`src/rtl/moving_avg_stream_pkg.sv`:
```
// avg_pkg: shared types and width helpers for the moving-average stage.
//   avg_state_t : window fill / steady-state run
//   sum_width   : running-sum width, wide enough that TAPS full-scale
//                 samples plus the rounding offset never wrap
//   round_ofs   : half of one LSB after the divide-by-TAPS shift
package avg_pkg;

  typedef enum logic {
    FILL = 1'b0,
    RUN  = 1'b1
  } avg_state_t;

  function automatic int sum_width(input int width, input int log2_taps);
    return width + log2_taps;
  endfunction

  function automatic int round_ofs(input int log2_taps);
    return (log2_taps == 0) ? 0 : (1 << (log2_taps - 1));
  endfunction

endpackage

```
`src/rtl/moving_avg_stream_if.sv`:
```
// moving_avg_stream_if: one valid/ready stream carrying WIDTH-bit unsigned data.
//   valid : producer has data
//   ready : consumer can take data
//   data  : payload
// master modport drives valid/data, slave modport drives ready.
interface moving_avg_stream_if #(
  parameter int WIDTH = 4
) ();

  logic             valid;
  logic             ready;
  logic [WIDTH-1:0] data;

  modport master (output valid, output data, input ready);
  modport slave  (input valid, input data, output ready);

endinterface

```
`src/rtl/moving_avg_stream_window.sv`:
```
// sample_window: TAPS-deep shift register of the most recent samples.
//   clk, rst_n : clock, async active-low reset (all taps to zero)
//   i_clear    : synchronous flush of every tap to zero
//   i_shift    : push i_data in at tap 0, drop the oldest tap
//   i_data     : incoming sample
//   o_oldest   : sample that falls out of the window on the next shift
module sample_window #(
  parameter int WIDTH = 4,
  parameter int TAPS  = 2
) (
  input  logic             clk,
  input  logic             rst_n,
  input  logic             i_clear,
  input  logic             i_shift,
  input  logic [WIDTH-1:0] i_data,
  output logic [WIDTH-1:0] o_oldest
);

  logic [WIDTH-1:0] r_taps [TAPS];

  always_ff @(posedge clk or negedge rst_n) begin
    if (!rst_n) begin
      for (int k = 0; k < TAPS; k++) r_taps[k] <= '0;
    end else if (i_clear) begin
      for (int k = 0; k < TAPS; k++) r_taps[k] <= '0;
    end else if (i_shift) begin
      r_taps[0] <= i_data;
      for (int k = 1; k < TAPS; k++) r_taps[k] <= r_taps[k-1];
    end
  end

  assign o_oldest = r_taps[TAPS-1];

endmodule

```
`src/rtl/moving_avg_stream.sv`:
```
// moving_avg_stream: streaming mean of the last 2^LOG2_TAPS unsigned samples.
//   clk, rst_n : clock, async active-low reset
//   clear      : synchronous flush of window, sum, fill count and output
//   s_in       : input sample stream (slave)
//   m_out      : average stream (master), one result per accepted sample
//                once the window has filled
//
// state | meaning
// FILL  | window not yet full; accepts count up, no output produced
// RUN   | window full; every accept produces a new average
module moving_avg_stream
  import avg_pkg::*;
#(
  parameter int WIDTH     = 4,
  parameter int LOG2_TAPS = 1,
  parameter int ROUND     = 0
) (
  input  logic                  clk,
  input  logic                  rst_n,
  input  logic                  clear,
  moving_avg_stream_if.slave    s_in,
  moving_avg_stream_if.master   m_out
);

  localparam int TAPS  = 1 << LOG2_TAPS;
  localparam int SUMW  = sum_width(WIDTH, LOG2_TAPS);
  localparam int FILLW = LOG2_TAPS + 1;
  localparam logic [SUMW-1:0] OFS =
    (ROUND != 0) ? SUMW'(round_ofs(LOG2_TAPS)) : '0;

  avg_state_t       r_state, w_state_next;
  logic [FILLW-1:0] r_fill_cnt, w_fill_next;
  logic [SUMW-1:0]  r_sum, w_sum_next, w_rounded;
  logic [WIDTH-1:0] w_oldest, w_avg, r_out_data;
  logic             r_out_valid, w_in_ready, w_accept, w_load;

  // Ready never looks at in_valid, so there is no valid->ready loop.
  assign w_in_ready = !clear && (!r_out_valid || m_out.ready);
  assign w_accept   = s_in.valid && w_in_ready;

  sample_window #(
    .WIDTH (WIDTH),
    .TAPS  (TAPS)
  ) u_window (
    .clk      (clk),
    .rst_n    (rst_n),
    .i_clear  (clear),
    .i_shift  (w_accept),
    .i_data   (s_in.data),
    .o_oldest (w_oldest)
  );

  // Full-width running sum: the oldest sample leaves as the new one enters.
  assign w_sum_next = r_sum + SUMW'(s_in.data) - SUMW'(w_oldest);
  assign w_rounded  = w_sum_next + OFS;
  assign w_avg      = WIDTH'(w_rounded >> LOG2_TAPS);

  always_comb begin
    w_state_next = r_state;
    w_fill_next  = r_fill_cnt;
    w_load       = 1'b0;
    if (w_accept) begin
      case (r_state)
        FILL: begin
          w_fill_next = r_fill_cnt + FILLW'(1);
          if (w_fill_next == FILLW'(TAPS)) begin
            w_load       = 1'b1;
            w_state_next = RUN;
          end
        end
        RUN: begin
          w_load = 1'b1;
        end
        default: begin
          w_state_next = FILL;
        end
      endcase
    end
  end

  always_ff @(posedge clk or negedge rst_n) begin
    if (!rst_n) begin
      r_state    <= FILL;
      r_fill_cnt <= '0;
      r_sum      <= '0;
    end else if (clear) begin
      r_state    <= FILL;
      r_fill_cnt <= '0;
      r_sum      <= '0;
    end else begin
      r_state    <= w_state_next;
      r_fill_cnt <= w_fill_next;
      if (w_accept) r_sum <= w_sum_next;
    end
  end

  // A load with a simultaneous downstream take keeps valid high.
  always_ff @(posedge clk or negedge rst_n) begin
    if (!rst_n) begin
      r_out_valid <= 1'b0;
      r_out_data  <= '0;
    end else if (clear) begin
      r_out_valid <= 1'b0;
    end else if (w_load) begin
      r_out_valid <= 1'b1;
      r_out_data  <= w_avg;
    end else if (r_out_valid && m_out.ready) begin
      r_out_valid <= 1'b0;
    end
  end

  assign s_in.ready  = w_in_ready;
  assign m_out.valid = r_out_valid;
  assign m_out.data  = r_out_data;

endmodule
```
`src/flat_wrapper.sv`:
```
// flat-port wrapper written by rule: the top's interface ports become plain ports
module moving_avg_stream_flat import avg_pkg::*;
#(
  parameter int WIDTH     = 4,
  parameter int LOG2_TAPS = 1,
  parameter int ROUND     = 0
)
  (clk, rst_n, clear, s_in_valid, s_in_data, s_in_ready, m_out_valid, m_out_data, m_out_ready);
  moving_avg_stream_if #(.WIDTH(WIDTH)) s_in_i ();
  moving_avg_stream_if #(.WIDTH(WIDTH)) m_out_i ();
  input  logic clk;
  input  logic rst_n;
  input  logic clear;
  input wire logic [$bits(s_in_i.valid)-1:0] s_in_valid;
  input wire logic [$bits(s_in_i.data)-1:0] s_in_data;
  output wire logic [$bits(s_in_i.ready)-1:0] s_in_ready;
  output wire logic [$bits(m_out_i.valid)-1:0] m_out_valid;
  output wire logic [$bits(m_out_i.data)-1:0] m_out_data;
  input wire logic [$bits(m_out_i.ready)-1:0] m_out_ready;
  assign s_in_i.valid = s_in_valid;
  assign s_in_i.data = s_in_data;
  assign s_in_ready = s_in_i.ready;
  assign m_out_valid = m_out_i.valid;
  assign m_out_data = m_out_i.data;
  assign m_out_i.ready = m_out_ready;
  moving_avg_stream #(.WIDTH(WIDTH), .LOG2_TAPS(LOG2_TAPS), .ROUND(ROUND)) u_core (.clk(clk), .rst_n(rst_n), .clear(clear), .s_in(s_in_i), .m_out(m_out_i));
endmodule
```
`config.mk`:
```
export PLATFORM = ihp-sg13g2
export DESIGN_NAME = moving_avg_stream_flat
export DESIGN_NICKNAME = d
export VERILOG_FILES = /design/src/rtl/moving_avg_stream_pkg.sv /design/src/rtl/moving_avg_stream_if.sv /design/src/rtl/moving_avg_stream_window.sv /design/src/rtl/moving_avg_stream.sv /design/src/flat_wrapper.sv
export SDC_FILE = /design/constraint.sdc
export NUM_CORES = 1
export LEC_CHECK = 0
export BUFFER_PORTS_ARGS = -buffer_cell sg13g2_buf_2
export CORE_UTILIZATION = 49
export DETAILED_ROUTE_END_ITERATION = 6
export GPL_TIMING_DRIVEN = 0
export PLACE_DENSITY = 0.74
export RECOVER_POWER = 50
export SLEW_MARGIN = 20
export SYNTH_ARGS = -nofsm -noshare
export SYNTH_HDL_FRONTEND = slang
export SYNTH_SLANG_ARGS = --single-unit
```
`constraint.sdc`:
```
create_clock -name clk -period 1.9 [get_ports clk]
set_clock_uncertainty 0.05 [all_clocks]
set_input_delay 0.285 -clock clk [delete_from_list [all_inputs] [get_ports clk]]
set_output_delay 0.285 -clock clk [all_outputs]
set_load 0.03 [all_outputs]
```
**After elaboration in Yosys (flattened, before gate mapping)**

Index checks and enable logic that the tools add are counted.

- Add/sub/neg operators: 3
- Eq/ne operators: 2
- Multiplexer cells: 16
- Bitwise operators: 2
- Reduce and logical (&&, ||, !) cells: 10

Operators with widths:

| operator | count |
|---|---|
| 8-bit two-way mux | 2 |
| 5-bit two-way mux | 2 |
| 1-bit two-way mux | 8 |
| 2-bit two-way mux | 3 |
| 5-bit by 4-bit adder with 5-bit output | 1 |
| 5-bit by 4-bit subtractor with 5-bit output | 1 |
| 2-bit AND reduction | 2 |
| 1-bit logical AND | 3 |
| 3-bit nonzero test | 1 |
| 2-bit by 1-bit adder with 2-bit output (second input constant) | 1 |
| 2-bit equality test (second input constant) | 1 |
| 1-bit logical NOT | 2 |
| 2-bit inequality test (second input constant) | 1 |
| 1-bit NOT | 2 |
| 1-bit one-hot mux with 2 select lines | 1 |
| 2-bit nonzero test | 1 |
| 1-bit logical OR | 1 |

- Register bits: 21
- Input port bits: 9
- Output and inout port bits: 6
- Logic and storage cells: 40

**Logic depth before layout (Yosys ltp)**

Gate-level depths: netlist of the first run.

- Depth in word-level cells: 7
- Mapped depth: 9
- Mapped depth without buffers: 7

**Cells and area by module**

Synthesis of the first run repeated with hierarchy kept, for this count alone.

- Cells, all modules: 150
- Area, all modules: 2284.3 µm²

By module, submodules not included:

| module | times used | cells each | area an instance (µm²) | seq. area each (µm²) |
|---|---|---|---|---|
| moving_avg_stream | 1 | 113 | 1636.6 | 636.9 |
| sample_window | 1 | 37 | 647.7 | 391.9 |

**Worst setup path after synthesis of the first run**

OpenSTA, ideal clock, no wires.

- Path kind: in2reg
- Start point: input s_in_data[2]
- End point: register u_core.r_sum[4]
- Setup time: 0.138 ns
- Data arrival time: 1.093 ns
- Required time: 1.712 ns
- Slack: 0.619 ns
- Cell stages on the path: 7
- Path buffers: 0
- Path through: xnor2_1 -> xnor2_1 -> nand2b_1 -> o21ai_1 -> a21o_1 -> nand3_1 -> a221oi_1

- Cells in the longest elaborated chain, start to end: 4

Ends and longest elaborated chain:

| item | line | RTL |
|---|---|---|
| from (decl) | flat_wrapper.sv:15 | `input wire logic [$bits(s_in_i.data)-1:0] s_in_data;` |
| 5-bit by 4-bit adder with 5-bit output | moving_avg_stream.sv:54 | `assign w_sum_next = r_sum + SUMW'(s_in.data) - SUMW'(w_oldest);` |
| 5-bit by 4-bit subtractor with 5-bit output | moving_avg_stream.sv:54 |  |
| 5-bit two-way mux | moving_avg_stream.sv:93 | `if (w_accept) r_sum <= w_sum_next;` |
| 5-bit two-way mux | moving_avg_stream.sv:86 | `end else if (clear) begin` |
| to (signal assigned) | moving_avg_stream.sv:93 |  |
| to (decl) | moving_avg_stream.sv:33 | `logic [SUMW-1:0] r_sum, w_sum_next, w_rounded;` |

No other way between the ends. The select of a mux whose other input is x is not followed.
A chain may end at the register's enable or synchronous reset.

**Worst setup path in the final report of the first run**

- Start point: register u_core.u_window.r_taps (netlist bit u_core.u_window.o_oldest[1])
- End point: register u_core.r_sum[4]

- Cells in the longest elaborated chain, start to end: 3

Ends and longest elaborated chain:

| item | line | RTL |
|---|---|---|
| from (decl) | moving_avg_stream_window.sv:19 | `logic [WIDTH-1:0] r_taps [TAPS];` |
| 5-bit by 4-bit subtractor with 5-bit output | moving_avg_stream.sv:54 |  |
| 5-bit two-way mux | moving_avg_stream.sv:93 |  |
| 5-bit two-way mux | moving_avg_stream.sv:86 |  |

No other way between the ends. The select of a mux whose other input is x is not followed.

==> impl_metrics.prom, run 1 <==
# TYPE chip_impl_metric gauge
chip_impl_info{name="critical_path_class",value="reg -> reg"} 1
chip_impl_metric{name="groute.usage.overall",unit="%"} 5.55
chip_impl_metric{name="area_delta_synth_final",unit="%"} 10.1
chip_impl_metric{name="antenna_cells_inserted",unit=""} 0
chip_impl_metric{name="cts_resized",unit=""} 0
chip_impl_metric{name="num_tap_cells",unit=""} 0
chip_impl_metric{name="detail_route.first_pass.iterations",unit=""} 4
chip_impl_info{name="startpoint_type",value="flop"} 1
chip_impl_metric{name="number_of_nets_in_the_finished_design",unit=""} 183
chip_impl_metric{name="cellInternalPower",unit="mW"} 0.867
chip_impl_metric{name="final_setup_violation_count",unit=""} 0
chip_impl_info{name="timing.rr.end",value="u_core.r_sum[4]$_DFFE_PN0P_"} 1
chip_impl_metric{name="final.min_clock_period",unit="ns"} 1.47
chip_impl_metric{name="synth-seq-area-share",unit="%"} 46.8
chip_impl_info{name="synth_flop_cell",value="dfrbpq_1"} 1
chip_impl_metric{name="placedCellCount",unit=""} 167
chip_impl_metric{name="slew-limit-headroom",unit="%"} 88.2
chip_impl_metric{name="pwr-share-comb",unit="%"} 24.5
chip_impl_info{name="final_cell_mix",value="nand2_1, dfrbpq_1, nor2_1, buf_2, a21oi_1"} 1
chip_impl_metric{name="dpl-instance-area",unit="mm²"} 0.00237
chip_impl_metric{name="worst-slew-pin-transition",unit="ns"} 0.296
chip_impl_metric{name="cts_post_setup_buffers_inserted",unit=""} 0
chip_impl_metric{name="max_freq",unit="GHz"} 0.679
chip_impl_metric{name="ir_drop",unit="V"} 0.00911
chip_impl_metric{name="synth-seq-cells",unit=""} 21
chip_impl_metric{name="synth.cell_area",unit="mm²"} 0.00220
chip_impl_metric{name="placement.io_buffers",unit=""} 14
chip_impl_metric{name="syn_inst",unit=""} 147
chip_impl_metric{name="die_height",unit="µm"} 102
chip_impl_metric{name="grt_start_max_net_pins",unit=""} 9
chip_impl_metric{name="timing.final.hold_violations",unit=""} 0
chip_impl_metric{name="post_drt_wl_per_cell",unit="µm"} 22.0
chip_impl_metric{name="power.static_leakage",unit="nW"} 125
chip_impl_metric{name="timing.setup.tns",unit="ns"} 0
chip_impl_metric{name="cts.hold.buffers_added",unit=""} 0
chip_impl_metric{name="number_of_max_fanout_violations_in_the_final_report",unit=""} 0
chip_impl_metric{name="core_region_area",unit="mm²"} 0.00429
chip_impl_info{name="worstReg2RegStart",value="u_core.u_window.o_oldest[1]$_DFFE_PN0P_"} 1
chip_impl_metric{name="power.share.clock",unit="%"} 13.5
chip_impl_metric{name="total_switching_power",unit="mW"} 0.305
chip_impl_metric{name="slew_violations",unit=""} 0
chip_impl_info{name="critPathSlowestCell",value="a221oi_1"} 1
chip_impl_metric{name="dr.first_iter.drc_count",unit=""} 82
chip_impl_metric{name="floorplan.die.width",unit="µm"} 102
chip_impl_metric{name="routed_via_density",unit=""} 6.18
chip_impl_metric{name="place_ws",unit="ns"} 0.362
chip_impl_metric{name="fin_total_pwr",unit="mW"} 1.17
chip_impl_metric{name="r2r_setup_slack",unit="ns"} 0.43
chip_impl_metric{name="path_clk_slew",unit="ns"} 0.07
chip_impl_metric{name="power.switching_fraction",unit="%"} 26.0
chip_impl_info{name="mostFrequentLayoutCell",value="nand2_1"} 1
chip_impl_metric{name="num_rows",unit=""} 17
chip_impl_metric{name="wirelength",unit="µm"} 3850
chip_impl_metric{name="drc_errors",unit=""} 0
chip_impl_metric{name="crit_path_max_incr_delay",unit="ns"} 0.27
chip_impl_metric{name="worstPathMaxFanout",unit=""} 5
chip_impl_metric{name="synthesis.area_per_instance",unit="µm²"} 15.0
chip_impl_metric{name="detailed_place_hpwl",unit="µm"} 2990
chip_impl_metric{name="initial_antenna_violation_count",unit=""} 0
chip_impl_metric{name="yosys_warns",unit=""} 1
chip_impl_metric{name="count_of_placed_standard_cells_in_the_final_layout_fillers_left_out",unit=""} 175
chip_impl_metric{name="cts_buffers",unit=""} 5
chip_impl_metric{name="die_area",unit="mm²"} 0.0104
chip_impl_metric{name="cp.required",unit="ns"} 1.93
chip_impl_info{name="worstHoldPathType",value="in -> reg"} 1
chip_impl_metric{name="syn_nets",unit=""} 156
chip_impl_metric{name="clock_sinks",unit=""} 21
chip_impl_metric{name="clock_path_buffers",unit=""} 2
chip_impl_info{name="root_buffer",value="buf_2"} 1
chip_impl_info{name="run_status",value="finished, final reports clean"} 1
chip_impl_metric{name="dr_total_vias",unit=""} 1082
chip_impl_metric{name="drive_gt1_share",unit="%"} 9.71
chip_impl_metric{name="proportion_of_power_drawn_by_flip_flops_and_latches",unit="%"} 62.0
chip_impl_metric{name="initial_core_util",unit="%"} 51.3
chip_impl_info{name="hold_path_startpoint",value="clear"} 1
chip_impl_metric{name="final.hold.worst_slack",unit="ns"} 0.178
chip_impl_metric{name="synth.distinct_cells",unit=""} 24
chip_impl_metric{name="worst_hold_path.num_cells",unit=""} 2
chip_impl_metric{name="clock_latency",unit="ns"} 0.21
chip_impl_info{name="worstPathCellList",value="nor2b_2 -> o21ai_1 -> a221oi_1 -> o21ai_1 -> or3_1 -> nand3_1 -> a221oi_1"} 1
chip_impl_metric{name="setup_slack",unit="ns"} 0.427
chip_impl_metric{name="final_cell_area",unit="mm²"} 0.00242
chip_impl_info{name="critPathLaunch",value="u_core.u_window.o_oldest[1]$_DFFE_PN0P_"} 1
chip_impl_metric{name="maxCapViolations",unit=""} 0
chip_impl_metric{name="final_util",unit="%"} 56.5
chip_impl_metric{name="io_pins",unit=""} 15
chip_impl_metric{name="post_route_ant_nets",unit=""} 0
chip_impl_metric{name="gpl.final_weighted_congestion",unit=""} 0.455
chip_impl_metric{name="vias_in_the_first_global_route",unit=""} 1089
chip_impl_metric{name="r2r.worst_path.cells",unit=""} 7
chip_impl_info{name="timing.critical_path.to_type",value="flop"} 1
chip_impl_metric{name="ctsHtreeMaxLevel",unit=""} 2
chip_impl_info{name="cts_tree",value="built"} 1
chip_impl_info{name="hold_path_end",value="u_core.u_window.o_oldest[2]$_DFFE_PN0P_"} 1
chip_impl_metric{name="grt_pass1_wl",unit="µm"} 6380
chip_impl_metric{name="power_density",unit="mW/mm²"} 484
chip_impl_metric{name="final.period_utilization",unit="%"} 77.5
chip_impl_info{name="rsz_0062_raised_after_global_routing",value="no"} 1
chip_impl_metric{name="grt-ovfl-total",unit=""} 0
chip_impl_metric{name="timing.critical_path.arrival",unit="ns"} 1.50
[critical path: cells and delay by family, from the launching register on]
family / cells / cell delay (ns)
and+or+nand+nor: 3 / 0.42
DFF: 1 / 0.23
AOI/OAI and AO/OA: 4 / 0.64
[state kept, by name, indices dropped and copies added, names as in the netlist]
name	count
u_core.r_state	1
u_core.m_out.data	4
u_core.u_window.r_taps	4
u_core.r_sum	5
u_core.u_window.o_oldest	4
u_core.m_out.valid	1
u_core.r_fill_cnt	2
[logic make-up after synthesis]
logic type | count (synthesis) | share of synthesized area (%)
AO/OA/AOI/OAI | 33 | 14.8
XOR/XNOR | 13 | 8.58
buffers and inverters | 11 | 3.63
flip-flops | 21 | 46.8
multiplexers | 2 | 1.65
AND/OR/NAND/NOR | 67 | 24.6
[layout make-up]
cell class              instances  area (µm²)
fillers                       253        1870
multi-input cells             115        1090
flip-flops and latches         21        1030
repair buffers                 20         160
plain buffers                   5        47.2
clock buffers                   5        45.4
inverters                       6        32.7
clock inverters                 3        16.3
[Yosys cell counts, types with 3 or more instances]
library cell	number	area, µm²
a21oi_1	15	136
nand3_1	4	36.3
nor2_1	16	116
nand2b_1	7	63.5
or2_1	3	27.2
inv_1	6	32.7
nand2_1	27	196
o21ai_1	12	109
a221oi_1	3	43.5
and2_1	4	36.3
dfrbpq_1	21	1030
xnor2_1	11	160
[worst max-delay path by stage]
stage / slack [ns] / depth (start not counted) / end
2_1_floorplan: 0.62 / 7 / u_core.r_sum[4]$_DFFE_PN0P_
4_1_cts: 0.43 / 7 / u_core.r_sum[4]$_DFFE_PN0P_
3_3_place_gp: 0.42 / 8 / u_core.r_sum[4]$_DFFE_PN0P_
3_5_place_dp: 0.36 / 8 / u_core.r_sum[4]$_DFFE_PN0P_
6_report: 0.43 / 7 / u_core.r_sum[4]$_DFFE_PN0P_
5_1_grt: 0.28 / 7 / u_core.m_out.data[3]$_DFFE_PN0P_
[layer usage]
layer   wire (µm)  track usage [%]  vias to the layer above
Metal4         45                0                        2
Metal1          -                -                      556
Metal5          2                0                        -
Metal3       1740             8.74                       18
Metal2       2060             14.2                      506
[power by group through the flow]
stage	clock network, mW	registers, mW	logic (mW)
final	0.158	0.727	0.287
after global routing	0.179	0.733	0.318
after CTS	0.160	0.729	0.297
after detailed placement	0	0.741	0.295
after global placement	0	0.738	0.282
after floorplan	0	0.775	0.167
No activity file was read; power rests on OpenSTA's default activity.
==> inputs of run 2 (changes only) <==
- PLACE_DENSITY: 0.74 -> 0.77
- clock period: 1.9 -> 1.3 ns (I/O delays scaled with it)
==> impl_metrics.prom, run 2 (synthesis results as in run 1) <==
# TYPE chip_impl_metric gauge
chip_impl_info{name="run_status",value="finished with violations"} 1
chip_impl_info{name="failed_checks",value="negative setup slack"} 1
chip_impl_metric{name="filler_cell_count",unit=""} 227
chip_impl_metric{name="max_ffs_per_register",unit=""} 5
chip_impl_metric{name="initial_core_util",unit="%"} 51.3
chip_impl_metric{name="max_freq",unit="GHz"} 0.725
chip_impl_metric{name="post_drt_wl_per_cell",unit="µm"} 22.6
chip_impl_info{name="timing.critical_path.to_type",value="flop"} 1
chip_impl_metric{name="drive_gt1_share",unit="%"} 18.6
chip_impl_metric{name="floorplan.die.width",unit="µm"} 102
chip_impl_metric{name="detailed_place_hpwl",unit="µm"} 3030
chip_impl_metric{name="gpl.final_weighted_congestion",unit=""} 0.494
chip_impl_info{name="worstPathCellList",value="buf_1 -> buf_1 -> buf_1 -> buf_1 -> buf_1 -> buf_1 -> buf_1 -> buf_1 -> buf_1 -> buf_1 -> buf_1 -> buf_2 -> nand2_2 -> a21oi_2"} 1
chip_impl_metric{name="io_pins",unit=""} 15
chip_impl_metric{name="worst_hold_path.num_cells",unit=""} 2
chip_impl_info{name="startpoint_type",value="flop"} 1
chip_impl_metric{name="clock_sinks",unit=""} 21
chip_impl_metric{name="routedLengthmetal2",unit="µm"} 2300
chip_impl_metric{name="fin_total_pwr",unit="mW"} 1.79
chip_impl_metric{name="final_util",unit="%"} 62.7
chip_impl_metric{name="cts_buffers",unit=""} 5
chip_impl_info{name="top_register",value="u_core.r_sum"} 1
chip_impl_metric{name="grt_start_max_net_pins",unit=""} 9
chip_impl_metric{name="antenna_cells_inserted",unit=""} 0
chip_impl_metric{name="num_tap_cells",unit=""} 0
chip_impl_metric{name="number_of_max_fanout_violations_in_the_final_report",unit=""} 0
chip_impl_metric{name="setup_slack",unit="ns"} -0.0801
chip_impl_info{name="cts_tree",value="built"} 1
chip_impl_info{name="rsz_0062_raised_after_global_routing",value="yes"} 1
chip_impl_info{name="mostFrequentLayoutCell",value="buf_1"} 1
chip_impl_metric{name="ctsHtreeMaxLevel",unit=""} 2
chip_impl_metric{name="grt-ovfl-total",unit=""} 0
chip_impl_metric{name="ir_drop",unit="V"} 0.00676
chip_impl_metric{name="path_clk_slew",unit="ns"} 0.07
chip_impl_metric{name="die_height",unit="µm"} 102
chip_impl_info{name="worstHoldPathType",value="in -> reg"} 1
chip_impl_metric{name="multiInputGateArea",unit="mm²"} 0.00112
chip_impl_metric{name="core_region_area",unit="mm²"} 0.00429
chip_impl_metric{name="routed_via_density",unit=""} 6.22
chip_impl_metric{name="groute.usage.overall",unit="%"} 6.09
chip_impl_metric{name="grt_pass1_wl",unit="µm"} 6900
chip_impl_metric{name="sequential_cell_area",unit="mm²"} 0.00104
chip_impl_metric{name="r2r.worst_path.cells",unit=""} 14
chip_impl_metric{name="slew-limit-headroom",unit="%"} 90.7
chip_impl_metric{name="final.min_clock_period",unit="ns"} 1.38
chip_impl_metric{name="dr_total_vias",unit=""} 1269
chip_impl_metric{name="final_setup_violation_count",unit=""} 7
chip_impl_metric{name="vias_in_the_first_global_route",unit=""} 1113
chip_impl_info{name="critical_path_class",value="reg -> reg"} 1
chip_impl_info{name="root_buffer",value="buf_2"} 1
chip_impl_metric{name="metal3RoutedLength",unit="µm"} 1820
chip_impl_metric{name="dr.first_iter.drc_count",unit=""} 109
chip_impl_metric{name="area_delta_synth_final",unit="%"} 22.3
chip_impl_metric{name="clock_latency",unit="ns"} 0.20
chip_impl_metric{name="cp.required",unit="ns"} 1.34
chip_impl_metric{name="timing.critical_path.arrival",unit="ns"} 1.42
chip_impl_metric{name="placement.io_buffers",unit=""} 14
chip_impl_metric{name="maxCapViolations",unit=""} 0
chip_impl_metric{name="final.period_utilization",unit="%"} 106
chip_impl_metric{name="power.static_leakage",unit="nW"} 112
chip_impl_metric{name="num_rows",unit=""} 17
chip_impl_metric{name="drc_errors",unit=""} 0
chip_impl_metric{name="slew_violations",unit=""} 0
chip_impl_metric{name="wirelength",unit="µm"} 4600
chip_impl_metric{name="timing.final.hold_violations",unit=""} 0
chip_impl_metric{name="crit_path_max_incr_delay",unit="ns"} 0.23
chip_impl_metric{name="worstPathMaxFanout",unit=""} 5
chip_impl_info{name="final_cell_mix",value="buf_1, nand2_1, buf_2, dfrbpq_1"} 1
chip_impl_metric{name="initial_antenna_violation_count",unit=""} 0
chip_impl_metric{name="die_area",unit="mm²"} 0.0104
chip_impl_info{name="critPathSlowestCell",value="dfrbpq_2"} 1
chip_impl_metric{name="number_of_nets_in_the_finished_design",unit=""} 212
chip_impl_metric{name="clock_path_buffers",unit=""} 2
chip_impl_metric{name="detailroute.wirelength.metal4",unit="µm"} 480
chip_impl_metric{name="post_route_ant_nets",unit=""} 0
chip_impl_metric{name="power_density",unit="mW/mm²"} 664
chip_impl_info{name="cp_common_cell",value="buf_1"} 1
chip_impl_metric{name="worst-slew-pin-transition",unit="ns"} 0.232
chip_impl_metric{name="detail_route.first_pass.iterations",unit=""} 4
==> run 2: cell types whose count changed in the layout (fill, tap and decap cells not counted), sizes merged <==
cell  before  now
buf       30   59
==> run 2: layout make-up <==
type,count,area share (%)
repair buffers,49,14.4
inverters,6,1.21
multi-input cells,115,41.8
clock buffers,5,1.69
flip-flops and latches,21,38.5
clock inverters,3,0.607
plain buffers,5,1.75
==> run 2: what timing repair did <==
item                       in CTS  in global routing
hold buffers                    0                  0
pin swaps                       3                 11
hold endpoints to repair        0                  0
resized for setup               4                 11
setup endpoints to repair       6                  8
setup buffers                  15                 18
==> run 2: final timing paths <==
kind	slack (ns)	from	to
setup reg to reg	-0.08	u_core.u_window.o_oldest[1]$_DFFE_PN0P_	u_core.u_window.o_oldest[1]$_DFFE_PN0P_
max in group asynchronous	0.51	rst_n	u_core.m_out.valid$_DFFE_PN0P_
hold / removal	0.08	clear	u_core.u_window.o_oldest[1]$_DFFE_PN0P_
hold reg to reg	0.24	u_core.m_out.data[1]$_DFFE_PN0P_	u_core.m_out.data[1]$_DFFE_PN0P_
min in group asynchronous	0.14	rst_n	u_core.r_sum[4]$_DFFE_PN0P_
setup / recovery	-0.08	u_core.u_window.o_oldest[1]$_DFFE_PN0P_	u_core.u_window.o_oldest[1]$_DFFE_PN0P_
==> run 2: critical path: cells and delay by family (launching register included) <==
kind / cells / cell delay (ns)
buffers and inverters: 12 / 0.88
DFF: 1 / 0.23
AOI/OAI and AO/OA: 1 / 0.06
and+or+nand+nor: 1 / 0.05
==> run 2: layer usage <==
metal   up-vias  GRT usage, %
Metal5        -             0
Metal2      569          17.0
Metal1      615             -
Metal4        2         0.422
Metal3       83          8.22
==> run 2: where the power goes <==
part	internal, mW	total, mW	switching [mW]
Sequential	1.02	1.07	0.0435
Clock	0.0840	0.234	0.150
Combinational	0.206	0.487	0.281
==> run 2: per-stage QoR <==
step	worst slack (ns)	setup TNS (ns)	hold slack [ns]	instance area [µm²]	instances
after CTS	-0.0124	-0.0210	0.0724	2550	190
final	-0.0801	-0.196	0.0830	2690	204
after floorplan	0.0785	0	0.198	2200	147
after detailed placement	-0.178	-0.825	0.225	2370	167
after global routing	-0.176	-0.906	0.0664	2690	204
after global placement	-0.0841	-0.295	0.220	2330	161
==> inputs of run 3 (changes only) <==
--- a/config.mk
+++ b/config.mk
@@ -10,5 +10,5 @@
 export DETAILED_ROUTE_END_ITERATION = 6
 export GPL_TIMING_DRIVEN = 0
-export PLACE_DENSITY = 0.77
+export PLACE_DENSITY = 0.76
 export RECOVER_POWER = 50
 export SLEW_MARGIN = 20
==> constraint.sdc (replaced) <==
create_clock -name clk -period 1.3 [get_ports clk]
set_clock_uncertainty 0.05 [all_clocks]
set_input_delay 0 -clock clk [delete_from_list [all_inputs] [get_ports clk]]
set_output_delay 0 -clock clk [all_outputs]
set_load 0.03 [all_outputs]
==> impl_metrics.prom, run 3 (synthesis results as in run 1) <==
# TYPE chip_impl_metric gauge
chip_impl_metric{name="groute.usage.overall",unit="%"} 5.95
chip_impl_info{name="crit_end",value="u_core.m_out.data[3]$_DFFE_PN0P_"} 1
chip_impl_metric{name="final.min_clock_period",unit="ns"} 1.34
chip_impl_metric{name="gpl.final_weighted_congestion",unit=""} 0.459
chip_impl_metric{name="initial_core_util",unit="%"} 51.3
chip_impl_metric{name="critical_path_depth",unit=""} 9
chip_impl_metric{name="clock_sinks",unit=""} 21
chip_impl_info{name="hold_path_startpoint",value="s_in_valid"} 1
chip_impl_metric{name="routed_via_density",unit=""} 6.10
chip_impl_info{name="critPathSlowestCell",value="a221oi_1"} 1
chip_impl_info{name="failed_checks",value="negative setup slack"} 1
chip_impl_metric{name="ir_drop",unit="V"} 0.00666
chip_impl_metric{name="cellInternalPower",unit="mW"} 1.30
chip_impl_metric{name="io_pins",unit=""} 15
chip_impl_metric{name="max_ffs_per_register",unit=""} 5
chip_impl_metric{name="worstPathMaxFanout",unit=""} 5
chip_impl_metric{name="grt_pass1_wl",unit="µm"} 6780
chip_impl_metric{name="r2r.worst_path.cells",unit=""} 9
chip_impl_metric{name="detailed_place_hpwl",unit="µm"} 3180
chip_impl_info{name="worstReg2RegStart",value="u_core.u_window.o_oldest[1]$_DFFE_PN0P_"} 1
chip_impl_metric{name="num_rows",unit=""} 17
chip_impl_metric{name="setup_slack",unit="ns"} -0.0364
chip_impl_info{name="root_buffer",value="buf_2"} 1
chip_impl_metric{name="slew_violations",unit=""} 0
chip_impl_metric{name="count_of_placed_standard_cells_in_the_final_layout_fillers_left_out",unit=""} 195
chip_impl_metric{name="post_drt_wl_per_cell",unit="µm"} 21.8
chip_impl_metric{name="post_route_ant_nets",unit=""} 0
chip_impl_metric{name="power.switching_fraction",unit="%"} 26.1
chip_impl_metric{name="clock_path_buffers",unit=""} 2
chip_impl_metric{name="path_clk_slew",unit="ns"} 0.07
chip_impl_metric{name="die_height",unit="µm"} 102
chip_impl_metric{name="wirelength",unit="µm"} 4260
chip_impl_metric{name="drc_errors",unit=""} 0
chip_impl_info{name="final_cell_mix",value="nand2_1, buf_1, dfrbpq_1, buf_2, nor2_1"} 1
chip_impl_metric{name="placement.io_buffers",unit=""} 14
chip_impl_metric{name="worst-slew-pin-transition",unit="ns"} 0.264
chip_impl_info{name="timing.rr.end",value="u_core.m_out.data[3]$_DFFE_PN0P_"} 1
chip_impl_info{name="critPathLaunch",value="u_core.u_window.o_oldest[1]$_DFFE_PN0P_"} 1
chip_impl_metric{name="placedCellCount",unit=""} 167
chip_impl_metric{name="r2r_setup_slack",unit="ns"} -0.04
chip_impl_metric{name="clock_latency",unit="ns"} 0.20
chip_impl_metric{name="maxCapViolations",unit=""} 0
chip_impl_metric{name="cts_buffers",unit=""} 5
chip_impl_metric{name="place_ws",unit="ns"} -0.148
chip_impl_info{name="worstPathCellList",value="nor2b_2 -> o21ai_1 -> a221oi_1 -> o21ai_1 -> buf_2 -> or3_1 -> nand3_1 -> buf_1 -> a21oi_1"} 1
chip_impl_metric{name="proportion_of_power_drawn_by_flip_flops_and_latches",unit="%"} 60.5
chip_impl_metric{name="number_of_max_fanout_violations_in_the_final_report",unit=""} 0
chip_impl_metric{name="timing.setup.tns",unit="ns"} -0.0756
chip_impl_metric{name="max_freq",unit="GHz"} 0.748
chip_impl_info{name="startpoint_type",value="flop"} 1
chip_impl_metric{name="core_region_area",unit="mm²"} 0.00429
chip_impl_info{name="timing.critical_path.to_type",value="flop"} 1
chip_impl_metric{name="critPathBufInv",unit=""} 2
chip_impl_info{name="critPathTopFamily",value="compound AO/OA/AOI/OAI gates"} 1
chip_impl_metric{name="floorplan.die.width",unit="µm"} 102
chip_impl_metric{name="crit_path_max_incr_delay",unit="ns"} 0.24
chip_impl_metric{name="ctsHtreeMaxLevel",unit=""} 2
chip_impl_metric{name="power_density",unit="mW/mm²"} 664
chip_impl_metric{name="number_of_nets_in_the_finished_design",unit=""} 203
chip_impl_metric{name="num_tap_cells",unit=""} 0
chip_impl_metric{name="dr_total_vias",unit=""} 1189
chip_impl_metric{name="final.period_utilization",unit="%"} 103
chip_impl_info{name="cp_common_cell",value="o21ai_1"} 1
chip_impl_metric{name="area_delta_synth_final",unit="%"} 20.5
chip_impl_info{name="run_status",value="finished with violations"} 1
chip_impl_metric{name="drive_gt1_share",unit="%"} 12.3
chip_impl_metric{name="die_area",unit="mm²"} 0.0104
chip_impl_metric{name="pwr-share-comb",unit="%"} 26.3
chip_impl_info{name="mostFrequentLayoutCell",value="nand2_1"} 1
chip_impl_metric{name="grt_start_max_net_pins",unit=""} 9
chip_impl_metric{name="detail_route.first_pass.iterations",unit=""} 4
chip_impl_metric{name="dr.first_iter.drc_count",unit=""} 91
chip_impl_metric{name="timing.final.hold_violations",unit=""} 0
chip_impl_info{name="critical_path_class",value="reg -> reg"} 1
chip_impl_metric{name="cp.required",unit="ns"} 1.34
chip_impl_info{name="top_register",value="u_core.r_sum"} 1
chip_impl_metric{name="grt-ovfl-total",unit=""} 0
chip_impl_info{name="cts_tree",value="built"} 1
chip_impl_metric{name="slew-limit-headroom",unit="%"} 89.5
chip_impl_metric{name="initial_antenna_violation_count",unit=""} 0
chip_impl_metric{name="final_setup_violation_count",unit=""} 3
chip_impl_metric{name="vias_in_the_first_global_route",unit=""} 1133
chip_impl_metric{name="power.share.clock",unit="%"} 13.2
chip_impl_metric{name="power.static_leakage",unit="nW"} 113
chip_impl_metric{name="timing.critical_path.arrival",unit="ns"} 1.37
chip_impl_metric{name="antenna_cells_inserted",unit=""} 0
chip_impl_metric{name="final_util",unit="%"} 61.8
chip_impl_info{name="rsz_0062_raised_after_global_routing",value="yes"} 1
chip_impl_metric{name="total_switching_power",unit="mW"} 0.460
chip_impl_info{name="worstHoldPathType",value="in -> reg"} 1
## run 3: how the worst min path moves through the flow
stage / end / cells after the start
floorplan: u_core.u_window.o_oldest[1]$_DFFE_PN0P_ / 1
global placement: u_core.u_window.o_oldest[1]$_DFFE_PN0P_ / 2
detailed placement: u_core.u_window.o_oldest[2]$_DFFE_PN0P_ / 2
CTS: u_core.r_sum[0]$_DFFE_PN0P_ / 5
global route: u_core.r_sum[0]$_DFFE_PN0P_ / 5
finish: u_core.r_sum[0]$_DFFE_PN0P_ / 5
## run 3: per-layer routing
layer | wire [µm] | GRT usage (%)
Metal5 | 30 | 0
Metal3 | 1730 | 8.43
Metal4 | 319 | 0.0469
Metal2 | 2180 | 16.5
## run 3: tightest hold or removal path: cells and delay by family
kind,cells,cell delay (ns)
AO/OA/AOI/OAI,1,0.07
XOR/XNOR,1,0.08
buffers and inverters,1,0.06
AND/OR/NAND/NOR,2,0.13
## run 3: through the flow
stage	area [µm²]	power (mW)	hold slack, ns
3_3_place_gp	2330	1.49	0.108
5_1_grt	2650	1.85	0.0949
4_1_cts	2590	1.76	0.0894
6_report	2650	1.76	0.102
3_5_place_dp	2370	1.51	0.114
2_1_floorplan	2200	1.38	0.00272
## run 3: power groups by stage
stage | combinational [mW] | sequential, mW | clock [mW]
floorplan | 0.244 | 1.13 | 0
global placement | 0.410 | 1.08 | 0
detailed placement | 0.431 | 1.08 | 0
CTS | 0.456 | 1.07 | 0.240
global route | 0.510 | 1.07 | 0.270
finish | 0.463 | 1.06 | 0.233
## run 3: layout make-up
class / count / area [µm²]
multi-input combinational: 115 / 1100
clock inverter: 3 / 16.3
clock buffer: 5 / 45.4
timing repair buffer: 40 / 370
sequential: 21 / 1030
inverter: 6 / 32.7
fill: 247 / 1640
buffer: 5 / 47.2
## run 3: repair_timing
action	in CTS	in global routing
gates resized for setup	4	3
setup buffers	5	8
pin swaps	5	7
hold endpoints to repair	8	0
hold buffers	7	0
setup endpoints to repair	6	6
